`config.mk`:
```
export PLATFORM = asap7
export DESIGN_NAME = instr_encoder
export DESIGN_NICKNAME = d
export VERILOG_FILES = /design/src/rtl/instr_pkg.sv /design/src/rtl/instr_pack.sv /design/src/rtl/instr_encoder.sv
export SDC_FILE = /design/constraint.sdc
export NUM_CORES = 1
export LEC_CHECK = 0
export ABC_CLOCK_PERIOD_IN_PS = 356
export BUFFER_PORTS_ARGS = -buffer_cell BUFx4_ASAP7_75t_R
export CORE_ASPECT_RATIO = 0.7
export CORE_MARGIN = 3
export CORE_UTILIZATION = 49
export CORNER = TC
export DETAILED_ROUTE_END_ITERATION = 8
export PLACE_DENSITY = 0.74
export SYNTH_ARGS = -nofsm -noshare
export SYNTH_HDL_FRONTEND = slang
export SYNTH_SLANG_ARGS = --single-unit
```
`constraint.sdc`:
```
# times in ps, capacitances in fF
create_clock -name clk -period 356 [get_ports clk]
set_clock_uncertainty 20 [all_clocks]
set_input_delay 35.6 -clock clk [delete_from_list [all_inputs] [get_ports clk]]
set_output_delay 35.6 -clock clk [all_outputs]
set_load 2 [all_outputs]
```
`src/rtl/instr_pkg.sv`:
```
// Shared types for the RV32I instruction encoder: format codes, opcodes,
// the decoded input record and the output-buffer occupancy states.
package instr_pkg;

    typedef enum logic [2:0] {
        FMT_R = 3'b000,
        FMT_I = 3'b001,
        FMT_S = 3'b010,
        FMT_B = 3'b011,
        FMT_J = 3'b100,
        FMT_U = 3'b101
    } fmt_e;

    localparam logic [6:0] OP_R   = 7'b0110011;
    localparam logic [6:0] OP_I   = 7'b0010011;
    localparam logic [6:0] OP_LW  = 7'b0000011;
    localparam logic [6:0] OP_SW  = 7'b0100011;
    localparam logic [6:0] OP_BEQ = 7'b1100011;
    localparam logic [6:0] OP_JAL = 7'b1101111;
    localparam logic [6:0] OP_LUI = 7'b0110111;

    // fmt is kept as raw bits so the illegal codes 110/111 stay representable
    typedef struct packed {
        logic [2:0]  fmt;
        logic [6:0]  op;
        logic [4:0]  rd;
        logic [4:0]  rs1;
        logic [4:0]  rs2;
        logic [2:0]  funct3;
        logic [6:0]  funct7;
        logic [31:0] imm;
    } instr_rec_t;

    typedef enum logic [1:0] {
        OCC_EMPTY = 2'd0,
        OCC_ONE   = 2'd1,
        OCC_TWO   = 2'd2
    } occ_e;

    // True when v is the sign extension of its low n bits.
    function automatic logic sext_fits(input logic [31:0] v, input int n);
        logic signed [31:0] t;
        t = $signed(v << (32 - n)) >>> (32 - n);
        return (t == $signed(v));
    endfunction

endpackage

```
`src/rtl/instr_pack.sv`:
```
// Combinational RV32I field packer. With INSTR_ENCODER_RANGE_CHECK_EN defined,
// immediates that do not fit their format also raise err (word still packed).
module instr_pack
    import instr_pkg::*;
(
    input  instr_rec_t  rec,
    output logic [31:0] word,
    output logic        err
);

    logic illegal;
    logic range_err;

    always_comb begin
        word    = 32'h0;
        illegal = 1'b0;
        case (rec.fmt)
            FMT_R: word = {rec.funct7, rec.rs2, rec.rs1, rec.funct3, rec.rd, rec.op};
            FMT_I: word = {rec.imm[11:0], rec.rs1, rec.funct3, rec.rd, rec.op};
            FMT_S: word = {rec.imm[11:5], rec.rs2, rec.rs1, rec.funct3, rec.imm[4:0], rec.op};
            FMT_B: word = {rec.imm[12], rec.imm[10:5], rec.rs2, rec.rs1, rec.funct3,
                           rec.imm[4:1], rec.imm[11], rec.op};
            FMT_J: word = {rec.imm[20], rec.imm[10:1], rec.imm[11], rec.imm[19:12],
                           rec.rd, rec.op};
            FMT_U: word = {rec.imm[31:12], rec.rd, rec.op};
            default: illegal = 1'b1;
        endcase
    end

`ifdef INSTR_ENCODER_RANGE_CHECK_EN
    always_comb begin
        range_err = 1'b0;
        case (rec.fmt)
            FMT_I, FMT_S: range_err = !sext_fits(rec.imm, 12);
            FMT_B:        range_err = !sext_fits(rec.imm, 13) || rec.imm[0];
            FMT_J:        range_err = !sext_fits(rec.imm, 21) || rec.imm[0];
            FMT_U:        range_err = |rec.imm[11:0];
            default:      range_err = 1'b0;
        endcase
    end
`else
    assign range_err = 1'b0;
`endif

    assign err = illegal | range_err;

endmodule

```
`src/rtl/instr_encoder.sv`:
```
// RV32I instruction encoder with a 1- or 2-entry elastic output buffer.
// Optional immediate range checking is enabled by INSTR_ENCODER_RANGE_CHECK_EN.
//
// state     | meaning
// ----------|------------------------------------------
// OCC_EMPTY | no word buffered, out_valid low
// OCC_ONE   | head entry valid, input still accepted
// OCC_TWO   | head and tail valid, in_ready low
module instr_encoder
    import instr_pkg::*;
#(
    parameter int XLEN  = 32,
    parameter int DEPTH = 2
) (
    input  logic            clk,
    input  logic            reset,
    input  logic            in_valid,
    output logic            in_ready,
    input  logic [2:0]      in_fmt,
    input  logic [6:0]      in_op,
    input  logic [4:0]      in_rd,
    input  logic [4:0]      in_rs1,
    input  logic [4:0]      in_rs2,
    input  logic [2:0]      in_funct3,
    input  logic [6:0]      in_funct7,
    input  logic [XLEN-1:0] in_imm,
    output logic            out_valid,
    input  logic            out_ready,
    output logic [31:0]     out_word,
    output logic            out_err,
    output logic            busy
);

    instr_rec_t  rec;
    logic [31:0] pack_word;
    logic        pack_err;

    assign rec = '{fmt: in_fmt, op: in_op, rd: in_rd, rs1: in_rs1, rs2: in_rs2,
                   funct3: in_funct3, funct7: in_funct7, imm: in_imm};

    instr_pack u_pack (
        .rec  (rec),
        .word (pack_word),
        .err  (pack_err)
    );

    if (DEPTH == 1) begin : g_depth1
        logic        valid_q, valid_d;
        logic [31:0] word_q, word_d;
        logic        err_q, err_d;
        logic        ready;
        logic        push;

        // ready passes out_ready straight through so a full register can reload
        assign ready = !valid_q || out_ready;
        assign push  = in_valid && ready;

        always_comb begin
            valid_d = valid_q;
            word_d  = word_q;
            err_d   = err_q;
            if (push) begin
                valid_d = 1'b1;
                word_d  = pack_word;
                err_d   = pack_err;
            end else if (out_ready) begin
                valid_d = 1'b0;
            end
        end

        always_ff @(posedge clk or posedge reset) begin
            if (reset) begin
                valid_q <= 1'b0;
                word_q  <= 32'h0;
                err_q   <= 1'b0;
            end else begin
                valid_q <= valid_d;
                word_q  <= word_d;
                err_q   <= err_d;
            end
        end

        assign in_ready  = ready;
        assign out_valid = valid_q;
        assign out_word  = word_q;
        assign out_err   = err_q;
        assign busy      = valid_q;
    end else begin : g_depth2
        occ_e        state_q, state_d;
        logic [31:0] head_word_q, head_word_d;
        logic [31:0] tail_word_q, tail_word_d;
        logic        head_err_q, head_err_d;
        logic        tail_err_q, tail_err_d;
        logic        in_ready_q, in_ready_d;
        logic        out_valid_q, out_valid_d;
        logic        push;
        logic        pop;

        assign push = in_valid && in_ready_q;
        assign pop  = out_valid_q && out_ready;

        always_comb begin
            state_d     = state_q;
            head_word_d = head_word_q;
            head_err_d  = head_err_q;
            tail_word_d = tail_word_q;
            tail_err_d  = tail_err_q;
            case (state_q)
                OCC_EMPTY: begin
                    if (push) begin
                        head_word_d = pack_word;
                        head_err_d  = pack_err;
                        state_d     = OCC_ONE;
                    end
                end
                OCC_ONE: begin
                    if (push && pop) begin
                        head_word_d = pack_word;
                        head_err_d  = pack_err;
                    end else if (push) begin
                        tail_word_d = pack_word;
                        tail_err_d  = pack_err;
                        state_d     = OCC_TWO;
                    end else if (pop) begin
                        state_d     = OCC_EMPTY;
                    end
                end
                OCC_TWO: begin
                    if (pop) begin
                        head_word_d = tail_word_q;
                        head_err_d  = tail_err_q;
                        state_d     = OCC_ONE;
                    end
                end
                default: state_d = OCC_EMPTY;
            endcase
            in_ready_d  = (state_d != OCC_TWO);
            out_valid_d = (state_d != OCC_EMPTY);
        end

        always_ff @(posedge clk or posedge reset) begin
            if (reset) begin
                state_q     <= OCC_EMPTY;
                head_word_q <= 32'h0;
                head_err_q  <= 1'b0;
                tail_word_q <= 32'h0;
                tail_err_q  <= 1'b0;
                in_ready_q  <= 1'b1;
                out_valid_q <= 1'b0;
            end else begin
                state_q     <= state_d;
                head_word_q <= head_word_d;
                head_err_q  <= head_err_d;
                tail_word_q <= tail_word_d;
                tail_err_q  <= tail_err_d;
                in_ready_q  <= in_ready_d;
                out_valid_q <= out_valid_d;
            end
        end

        assign in_ready  = in_ready_q;
        assign out_valid = out_valid_q;
        assign out_word  = head_word_q;
        assign out_err   = head_err_q;
        assign busy      = out_valid_q;
    end

endmodule

```
==> run metrics, run 1 <==
Synth top cells by count DFFASRHQNx1 (70), AO21x1 (49), INVx1 (47), AND2x2 (41), AND3x1 (31); number of H-tree levels 3; die area 291 sq um; # rows 33; DIE HEIGHT 15.2 um; Max Cap Viol 0; Synth Register Bits 70; Slew HR 48.6%; vias in the first global route 4271; hold path depth 3; average size of a mapped cell 0.140 sq um; worst hold path type input port to register; Synth warnings 1; Crit Path Max Fanout 30; WL final 1550 um; ant diodes 0; Detailed Route Iter0 Violations 90; Async S/R FF share, synth 100%; final setup violation count 0; Fin. Hold Viols 0; required time worst endpoint 395 ps; CP Capture Type register; DRC Markers 0; worst slack at placement 46.0 ps; RSZ-0062 raised after global routing false; multi-input logic area 27.8 sq um; Die Wd 19.2 um; final worst slack 43.0 ps; pwr/cell area 16600 nW/um^2; Worst Reg-to-Reg Cells 4; area leader, netlist DFFASRHQNx1; Critical Path AT 352 ps; core area 117 sq um; worst skew pair latency 65 ps; R2R setup slack 43 ps; most common flop cell mapped by yosys DFFASRHQNx1; CTS Buf Count 9; R2R Path Start g_depth2.state_q[0]; GRT Residual Overflow 0; FF+latch area 26.5 sq um; post-synth top area share 44.7%; Final HPWL DP 1190 um; post-layout min period 313 ps; critical path capture point out_word[13]; reg2reg end out_word[13]; Mapped Area 59.3 sq um; Final period util 87.9%; number of port buffers 106; global-route wire length before repair 2340 um; fillcell total 636; largest net degree at the start of global routing 46; setup TNS 0 ps; hold_ws 1.68 ps; vias per inst 6.94; Worst Tran Pin Value 164 ps; static leakage 55.5 nW; clk sink count 70; RePlAce Congestion 0.527; clk buf depth 2; GRT Util Overall 6.32%; post_cts resized 0; Worst Setup SP g_depth2.state_q[0]; NumNets Final 679; I/O pin cnt 107; pins over their slew limit 0; most frequent cell after synthesis DFFASRHQNx1; synth unique cells 33; maximum VDD drop 4.15 mV; Syn Inst Count 423; CTS root buf BUFx4; DRT antenna net count 0; CTS tree done; outcome completed; Area contributors post-synth DFFASRHQNx1 (45%), AO21x1 (7.2%), AND2x2 (6.0%), AND3x1 (4.6%), NAND2x1 (4.1%); WL per Instance 2.29 um; Clock Pin Slew Worst Setup and Hold Paths 26 ps; Initial Util 50.8%; vias 4709; CP Class register to register; crit start category register; router iterations before antenna repair 4; register area share after synthesis 44.7%; FMAX 3190 MHz; Setup Buffers After CTS 0; Area Growth Syn to Fin 30.0%; layout cell share with drive strength beyond 1 40.1%
stage by stage:
| step | std cells | area, sq um | power (mW) | util, % |
|---|---|---|---|---|
| finish | 679 | 77.2 | 1.28 | 66.0 |
| global route | 679 | 77.2 | 1.33 | 66.0 |
| CTS | 671 | 76.6 | 1.29 | 65.5 |
| detailed placement | 643 | 73.7 | 1.11 | 63.1 |
| global placement | 643 | 73.7 | 1.10 | 63.1 |
| floorplan | 492 | 62.4 | 0.949 | - |
timing repair:
action	4_1_cts	5_1_grt
endpoints found under the hold margin	42	8
setup endpoints to repair	0	0
hold buffers	12	8
kinds of logic (layout without fill, tap and decap cells):
family | Yosys count | count (layout) | synth area share, %
XOR/XNOR | 1 | 1 | 0.270
AO/OA/AOI/OAI | 154 | 154 | 29.6
AND/OR/NAND/NOR | 113 | 113 | 17.1
buffers and inverters | 84 | 205 | 8.28
other | 1 | 70 | 0.0737
flip-flops | 70 | 70 | 44.7
cell type report:
class                           instances  share of cell area (%)
Multi-Input combinational cell        268                    36.1
Sequential cell                        70                    34.4
Timing Repair Buffer                  138                    17.5
Tie cell                               70                    3.97
Inverter                               51                    3.02
Tap cell                               66                    2.49
Clock buffer                           13                    2.17
Clock inverter                          3                   0.359
sequential cells by signal (all words and copies together), names as in the netlist:
signal	flops
busy	1
g_depth2.state_q	2
g_depth2.tail_err_q	1
g_depth2.tail_word_q	32
in_ready	1
out_err	1
out_word	32
worst max-delay path: stages, from the launching register on:
cell         delay (ps)
DFFASRHQNx1          87
AND4x1               34
OR3x2                74
OA211x2              64
AO21x2               26
worst min-delay path by stage:
stage | from | to | slack (ps)
final | in_funct3[0] | g_depth2.tail_word_q[12] | 2
after global routing | in_rd[4] | g_depth2.tail_word_q[11] | 0.2
after CTS | in_imm[17] | g_depth2.tail_word_q[17] | 0.1
after detailed placement | out_word[23] | out_word[23] | 37
after global placement | g_depth2.tail_word_q[31] | g_depth2.tail_word_q[31] | 37
after floorplan | in_op[0] | g_depth2.tail_word_q[0] | 34
power by group:
| part | switching (mW) | internal (mW) |
|---|---|---|
| sequential | 0.0668 | 0.400 |
| combinational | 0.309 | 0.330 |
| clock | 0.0869 | 0.0918 |
| total | 0.463 | 0.821 |
metal layers:
metal	up-vias	global-route usage (%)	wire, um
M1	1769	-	-
M2	2554	12.9	523
M3	321	10.7	647
M4	65	5.20	270
M5	0	2.57	111
M6	0	0	0
M7	-	0	0
placed cells by master, fill, tap and decap left out, types with 2 or more instances in the layout:
master / count
AND3x1: 31
BUFx10: 2
AND5x1: 2
AOI221x1: 7
BUFx3: 9
AO32x1: 8
AO22x1: 15
AO21x1: 49
AOI211x1: 5
INVx2: 3
BUFx8: 2
OR3x1: 2
OA21x2: 15
OA211x2: 19
NOR2x1: 2
BUFx4: 115
AND2x2: 41
OAI22x1: 4
AND4x1: 2
DFFASRHQNx1: 70
BUFx2: 20
INVx3: 3
NAND2x1: 28
AO221x1: 4
AOI21x1: 19
TIEHIx1: 70
AO21x2: 8
BUFx6f: 3
INVx1: 46
(Power assumes the default switching activity.)
==> run 2, diff against run 1 <==
--- a/config.mk
+++ b/config.mk
@@ -15,4 +15,6 @@
 export PLACE_DENSITY = 0.74
 export SYNTH_ARGS = -nofsm -noshare
 export SYNTH_HDL_FRONTEND = slang
+export SYNTH_HIERARCHICAL = 1
+export SYNTH_MINIMUM_KEEP_SIZE = 0
 export SYNTH_SLANG_ARGS = --single-unit
==> run 2 against run 1 <==
Maximum frequency fell by 0.84%. Core utilization fell by 3.4 points. Synthesized area rose by 13%. Clock-buffer cell count did not move. Sequential power fell by 2%. Cell count rose by 10%. Die area rose by 8.1%. Worst hold slack improved by 1.8 ps. Non-clock buffer count did not move. Via count rose by 14%. Critical path type unchanged. Largest cell class unchanged.
==> run metrics, run 2 <==
R2R setup slack 40 ps; Clock Pin Slew Worst Setup and Hold Paths 23 ps; pins over their slew limit 0; post-layout min period 316 ps; average size of a mapped cell 0.133 sq um; synth unique cells 33; CP Cell Sequence INVx4, BUFx3, NAND2x1, BUFx6f, OAI22x1, INVx3, NAND3x2; Initial Util 50.8%; worst hold path type input port to register; post-synth top area share 39.7%; I/O pin cnt 107; dpl cells 712; clk buf depth 2; critical path's slowest cell DFFASRHQNx1; Area Growth Syn to Fin 23.3%; largest net degree at the start of global routing 40; most common flop cell mapped by yosys DFFASRHQNx1; sw power 516 uW; CP Class register to register; switch share 39.0%; number of port buffers 106; RSZ-0062 raised after global routing false; Final period util 88.7%; die area 315 sq um; vias in the first global route 4826; clk sink count 70; GRT Util Overall 6.76%; Mapped Area 66.9 sq um; hold_ws 3.50 ps; area leader, netlist DFFASRHQNx1; DRC Markers 0; post_cts resized 0; DRT antenna net count 0; ant diodes 0; combinational fraction of design power 52.8%; number of H-tree levels 3; CTS Buf Count 9; Final HPWL DP 1300 um; core area 132 sq um; Async S/R FF share, synth 100%; register area share after synthesis 39.7%; GRT Residual Overflow 0; most frequent cells in the layout BUFx4 (115), INVx1 (71), DFFASRHQNx1 (70), TIEHIx1 (70), AO21x1 (51); vias 5365; CTS root buf BUFx4; Core Util, Final 62.6%; FMAX 3170 MHz; setup TNS 0 ps; Slew HR 51.7%; Fin. Hold Viols 0; Synth warnings 33; required time worst endpoint 383 ps; worst skew pair latency 63 ps; outcome completed; pwr/cell area 16000 nW/um^2; vias per inst 7.18; Crit Path Max Fanout 34; commonest non-fill, non-tap cell in the layout BUFx4; Clock power frac 12.5%; most frequent cell after synthesis INVx1; NumNets Final 744; WL per Instance 2.38 um; Die Wd 20.0 um; Int Power 807 uW; Synth top cells by count INVx1 (72), DFFASRHQNx1 (70), AO21x1 (51), AND3x1 (44); Post-Layout Cell Count 747; RePlAce Congestion 0.548; static leakage 59.0 nW; Syn Inst Count 504; Sequential Power Share 34.7%; CTS tree done; Area contributors post-synth DFFASRHQNx1 (40%), AO21x1 (6.7%), AND3x1 (5.8%), AOI21x1 (5.8%), OAI21x1 (5.8%); WL final 1780 um; Hold Buf Count CTS 19; Detailed Route Iter0 Violations 179; CP Capture Type register; router iterations before antenna repair 4; crit start category register; global-route wire length before repair 2750 um; Critical Path AT 343 ps; DIE HEIGHT 15.8 um; Max Cap Viol 0; Worst Tran Pin Value 155 ps; maximum VDD drop 4.48 mV; final setup violation count 0; Synth Register Bits 70; # rows 35; fillcell total 708; layout cell share with drive strength beyond 1 33.8%; Setup Buffers After CTS 0; CP max stage delay 79 ps
==> run 2: logic make-up (layout without fill, tap and decap cells) <==
| group | count (synthesis) | in the layout | synth area share, % |
|---|---|---|---|
| other cells | 1 | 70 | 0.0654 |
| xor+xnor | 1 | 1 | 0.240 |
| flops | 70 | 70 | 39.7 |
| simple gates | 123 | 123 | 18.3 |
| compound gates | 183 | 183 | 29.3 |
| buf+inv | 126 | 230 | 12.4 |
==> run 2: cell type report <==
class | instances | area, sq um | area share [%]
multi-input combinational | 307 | 32.0 | 38.8
sequential | 70 | 26.5 | 32.2
timing repair buffer | 138 | 13.6 | 16.4
inverter | 77 | 3.54 | 4.30
tie | 70 | 3.06 | 3.71
tap | 70 | 2.04 | 2.48
clock buffer | 13 | 1.57 | 1.91
clock inverter | 2 | 0.160 | 0.194
==> run 2: worst max-delay path, delay by kind of cell, from the launching register on <==
kind / cells / cell delay [ps]
AOI/OAI and AO/OA: 1 / 30
and+or+nand+nor: 2 / 37
DFF: 1 / 79
buffers and inverters: 4 / 117
==> run 2: power by group through the flow <==
stage | Combinational, mW | Sequential (mW) | Clock, mW
floorplan | 0.572 | 0.454 | 0
global placement | 0.692 | 0.463 | 0
detailed placement | 0.700 | 0.466 | 0
CTS | 0.705 | 0.459 | 0.166
global route | 0.737 | 0.465 | 0.173
finish | 0.698 | 0.459 | 0.165
==> run 2: per-stage QoR <==
step	worst slack [ps]	cell area, sq um	power [mW]
finish	40.3	82.5	1.32
global route	36.2	82.5	1.38
CTS	50.9	82.4	1.33
detailed placement	37.6	79.3	1.17
global placement	43.0	79.3	1.15
floorplan	32.5	69.9	1.03
==> run 2: path summary, 6_finish.rpt <==
check,startpoint,end,depth (start not counted)
max reg2reg,g_depth2.state_q[1],busy,7
max in group asynchronous,reset,g_depth2.tail_word_q[15],4
max,g_depth2.state_q[1],busy,7
min in group asynchronous,reset,g_depth2.state_q[0],3
min,in_imm[17],g_depth2.tail_word_q[17],4
min reg2reg,out_word[5],out_word[5],2
==> run 2: per-layer routing <==
metal / vias up / routed length [um] / GRT usage [%]
M1: 2005 / - / -
M2: 2870 / 625 / 15.2
M3: 434 / 714 / 10.8
M4: 56 / 339 / 5.04
M5: 0 / 96 / 2.38
M6: 0 / 0 / 0
M7: - / 0 / 0
==> run 3, diff against run 2 <==
--- a/config.mk
+++ b/config.mk
@@ -5,6 +5,7 @@
 export SDC_FILE = /design/constraint.sdc
 export NUM_CORES = 1
 export LEC_CHECK = 0
+export ABC_AREA = 1
 export ABC_CLOCK_PERIOD_IN_PS = 356
 export BUFFER_PORTS_ARGS = -buffer_cell BUFx4_ASAP7_75t_R
 export CORE_ASPECT_RATIO = 0.7
@@ -12,7 +13,7 @@
 export CORE_UTILIZATION = 49
 export CORNER = TC
 export DETAILED_ROUTE_END_ITERATION = 8
-export PLACE_DENSITY = 0.74
+export PLACE_DENSITY = 0.73
 export SYNTH_ARGS = -nofsm -noshare
 export SYNTH_HDL_FRONTEND = slang
 export SYNTH_HIERARCHICAL = 1
==> run 3 against run 2 <==
Global-route usage decreased by 0.40 points. Critical endpoint is now g_depth2.tail_word_q[13]. Critical path type unchanged. Maximum frequency increased by 3.0%. Cell area increased by 6.5%. Sequential power decreased by 3%. Die area increased by 4.5%.
==> run metrics, run 3 <==
Async S/R FF share, synth 100%; pwr/cell area 15300 nW/um^2; Initial Util 51.2%; CP Capture Type register; WL final 1710 um; Final period util 86.1%; # rows 36; I/O pin cnt 107; global-route wire length before repair 2670 um; largest net degree at the start of global routing 38; GRT Util Overall 6.37%; Fin. Hold Viols 0; RePlAce Congestion 0.584; area leader, netlist DFFASRHQNx1; M4 Wirelength 252 um; die area 329 sq um; core area 140 sq um; NumNets Final 746; Synth top cells by count OAI21x1 (140), DFFASRHQNx1 (70), NAND2x2 (58), INVx1 (57), NAND2x1 (56); ant diodes 0; commonest non-fill, non-tap cell in the layout OAI21x1; number of H-tree levels 3; Setup Buffers After CTS 0; Area contributors post-synth DFFASRHQNx1 (37%), OAI21x1 (23%), NAND2x2 (12%), NAND2x1 (6.9%), INVx1 (3.5%); Worst Tran Pin Value 160 ps; wl on M2 583 um; clk buf depth 2; FMAX 3260 MHz; post-layout min period 307 ps; vias per inst 6.79; worst hold path type input port to register; average size of a mapped cell 0.144 sq um; maximum VDD drop 4.84 mV; post-synth top area share 37.1%; hold_ws 2.04 ps; RSZ-0062 raised after global routing false; router iterations before antenna repair 4; worst skew pair latency 64 ps; static leakage 61.9 nW; fillcell total 780; Die Wd 20.4 um; Critical Path AT 331 ps; WL per Instance 2.28 um; Detailed Route Iter0 Violations 118; Synth Register Bits 70; CTS root buf BUFx4; Slew HR 49.9%; DIE HEIGHT 16.1 um; CTS tree done; register area share after synthesis 37.1%; Crit Path Max Fanout 34; Mapped Area 71.5 sq um; hold_sp in_imm[5]; GRT Residual Overflow 0; layout cell share with drive strength beyond 1 33.4%; Worst Setup SP g_depth2.state_q[0]; Clock Pin Slew Worst Setup and Hold Paths 25 ps; most common flop cell mapped by yosys DFFASRHQNx1; setup TNS 0 ps; Syn Inst Count 498; outcome completed; vias in the first global route 4864; synth unique cells 27; Max Cap Viol 0; CTS Buf Count 9; number of port buffers 106; pins over their slew limit 0; most frequent cell after synthesis OAI21x1; required time worst endpoint 381 ps; Area Growth Syn to Fin 22.8%; R2R Path Start g_depth2.state_q[0]; vias 5103; most frequent cells in the layout OAI21x1 (140), BUFx4 (115), DFFASRHQNx1 (70), TIEHIx1 (70), NAND2x2 (58); CP Class register to register; DRC Markers 0; DRT antenna net count 0; Final HPWL DP 1340 um; final setup violation count 0; crit start category register; WL M3 721 um; clk sink count 70; Synth warnings 33
## run 3: cell count changes after synthesis, moves of 7 or more
cell / delta
OR3x1: -7
AOI21x1: -30
BUFx3: -10
OAI21x1: +107
NAND2x2: +58
INVx1: -15
OA21x2: -25
NAND2x1: +53
AND3x1: -32
NOR2x1: +16
AO21x1: -47
AND2x2: -17
AO32x1: -11
OR4x1: -34
## run 3: final timing paths
check                      slack, ps                       end  cells past startpoint
hold / removal                     2  g_depth2.tail_word_q[25]                      5
min in group asynchronous         16  g_depth2.tail_word_q[30]                      5
max in group asynchronous        245  g_depth2.tail_word_q[10]                      5
hold reg to reg                   38  g_depth2.tail_word_q[19]                      1
setup reg to reg                  49  g_depth2.tail_word_q[13]                      6
setup / recovery                  49  g_depth2.tail_word_q[13]                      6
## run 3: logic make-up after synthesis
group	count (synthesis)	share of synthesized area, %
AOI/OAI and AO/OA	174	28.6
buffers and inverters	97	9.16
DFF	70	37.1
other	1	0.0612
and+or+nand+nor	156	25.1
## run 3: through the flow
step / cell area [sq um] / cells / util, % / power, mW / setup slack [ps]
global placement: 85.4 / 724 / 61.2 / 1.20 / 22.1
floorplan: 74.5 / 567 / - / 1.05 / 32.5
finish: 87.8 / 752 / 62.9 / 1.34 / 49.4
global route: 87.8 / 752 / 62.9 / 1.40 / 40.5
detailed placement: 85.4 / 724 / 61.2 / 1.21 / 14.7
CTS: 87.6 / 750 / 62.8 / 1.35 / 54.7
## run 3: power breakdown
part	total, mW	switching [mW]	internal (mW)
Clock	0.148	0.0933	0.0552
Sequential	0.443	0.0726	0.370
Combinational	0.748	0.467	0.282
## run 3: final cells by class
cell class	instances	area (sq um)	area share (%)
Sequential cell	70	26.5	30.2
Clock inverter	7	0.598	0.681
Clock buffer	9	0.919	1.05
Tap cell	72	2.10	2.39
Inverter	63	2.99	3.40
Multi-Input combinational cell	330	38.3	43.7
Timing Repair Buffer	131	13.2	15.1
Tie cell	70	3.06	3.49
## run 3: worst max-delay path, cell delays in order (launching register included)
cell and delay (ps):
DFFASRHQNx1 82, AOI21x1 39, INVx1 24, NOR2x1 31
BUFx6f 43, NAND2x1 21, OAI21x1 11
## run 3: metal layers
| layer | track usage (%) | part of all wire (%) | vias up |
|---|---|---|---|
| M7 | 0 | 0 | - |
| M4 | 4.10 | 15 | 91 |
| M3 | 10.9 | 42 | 319 |
| M5 | 3.42 | 9.0 | 4 |
| M2 | 13.2 | 34 | 2790 |
| M6 | 0 | 0 | 4 |
| M1 | - | - | 1895 |
## run 3: timing repair
item	CTS	global route
setup endpoints to repair	0	0
gates resized for setup	0	0
endpoints found under the hold margin	13	2
hold buffers	10	2
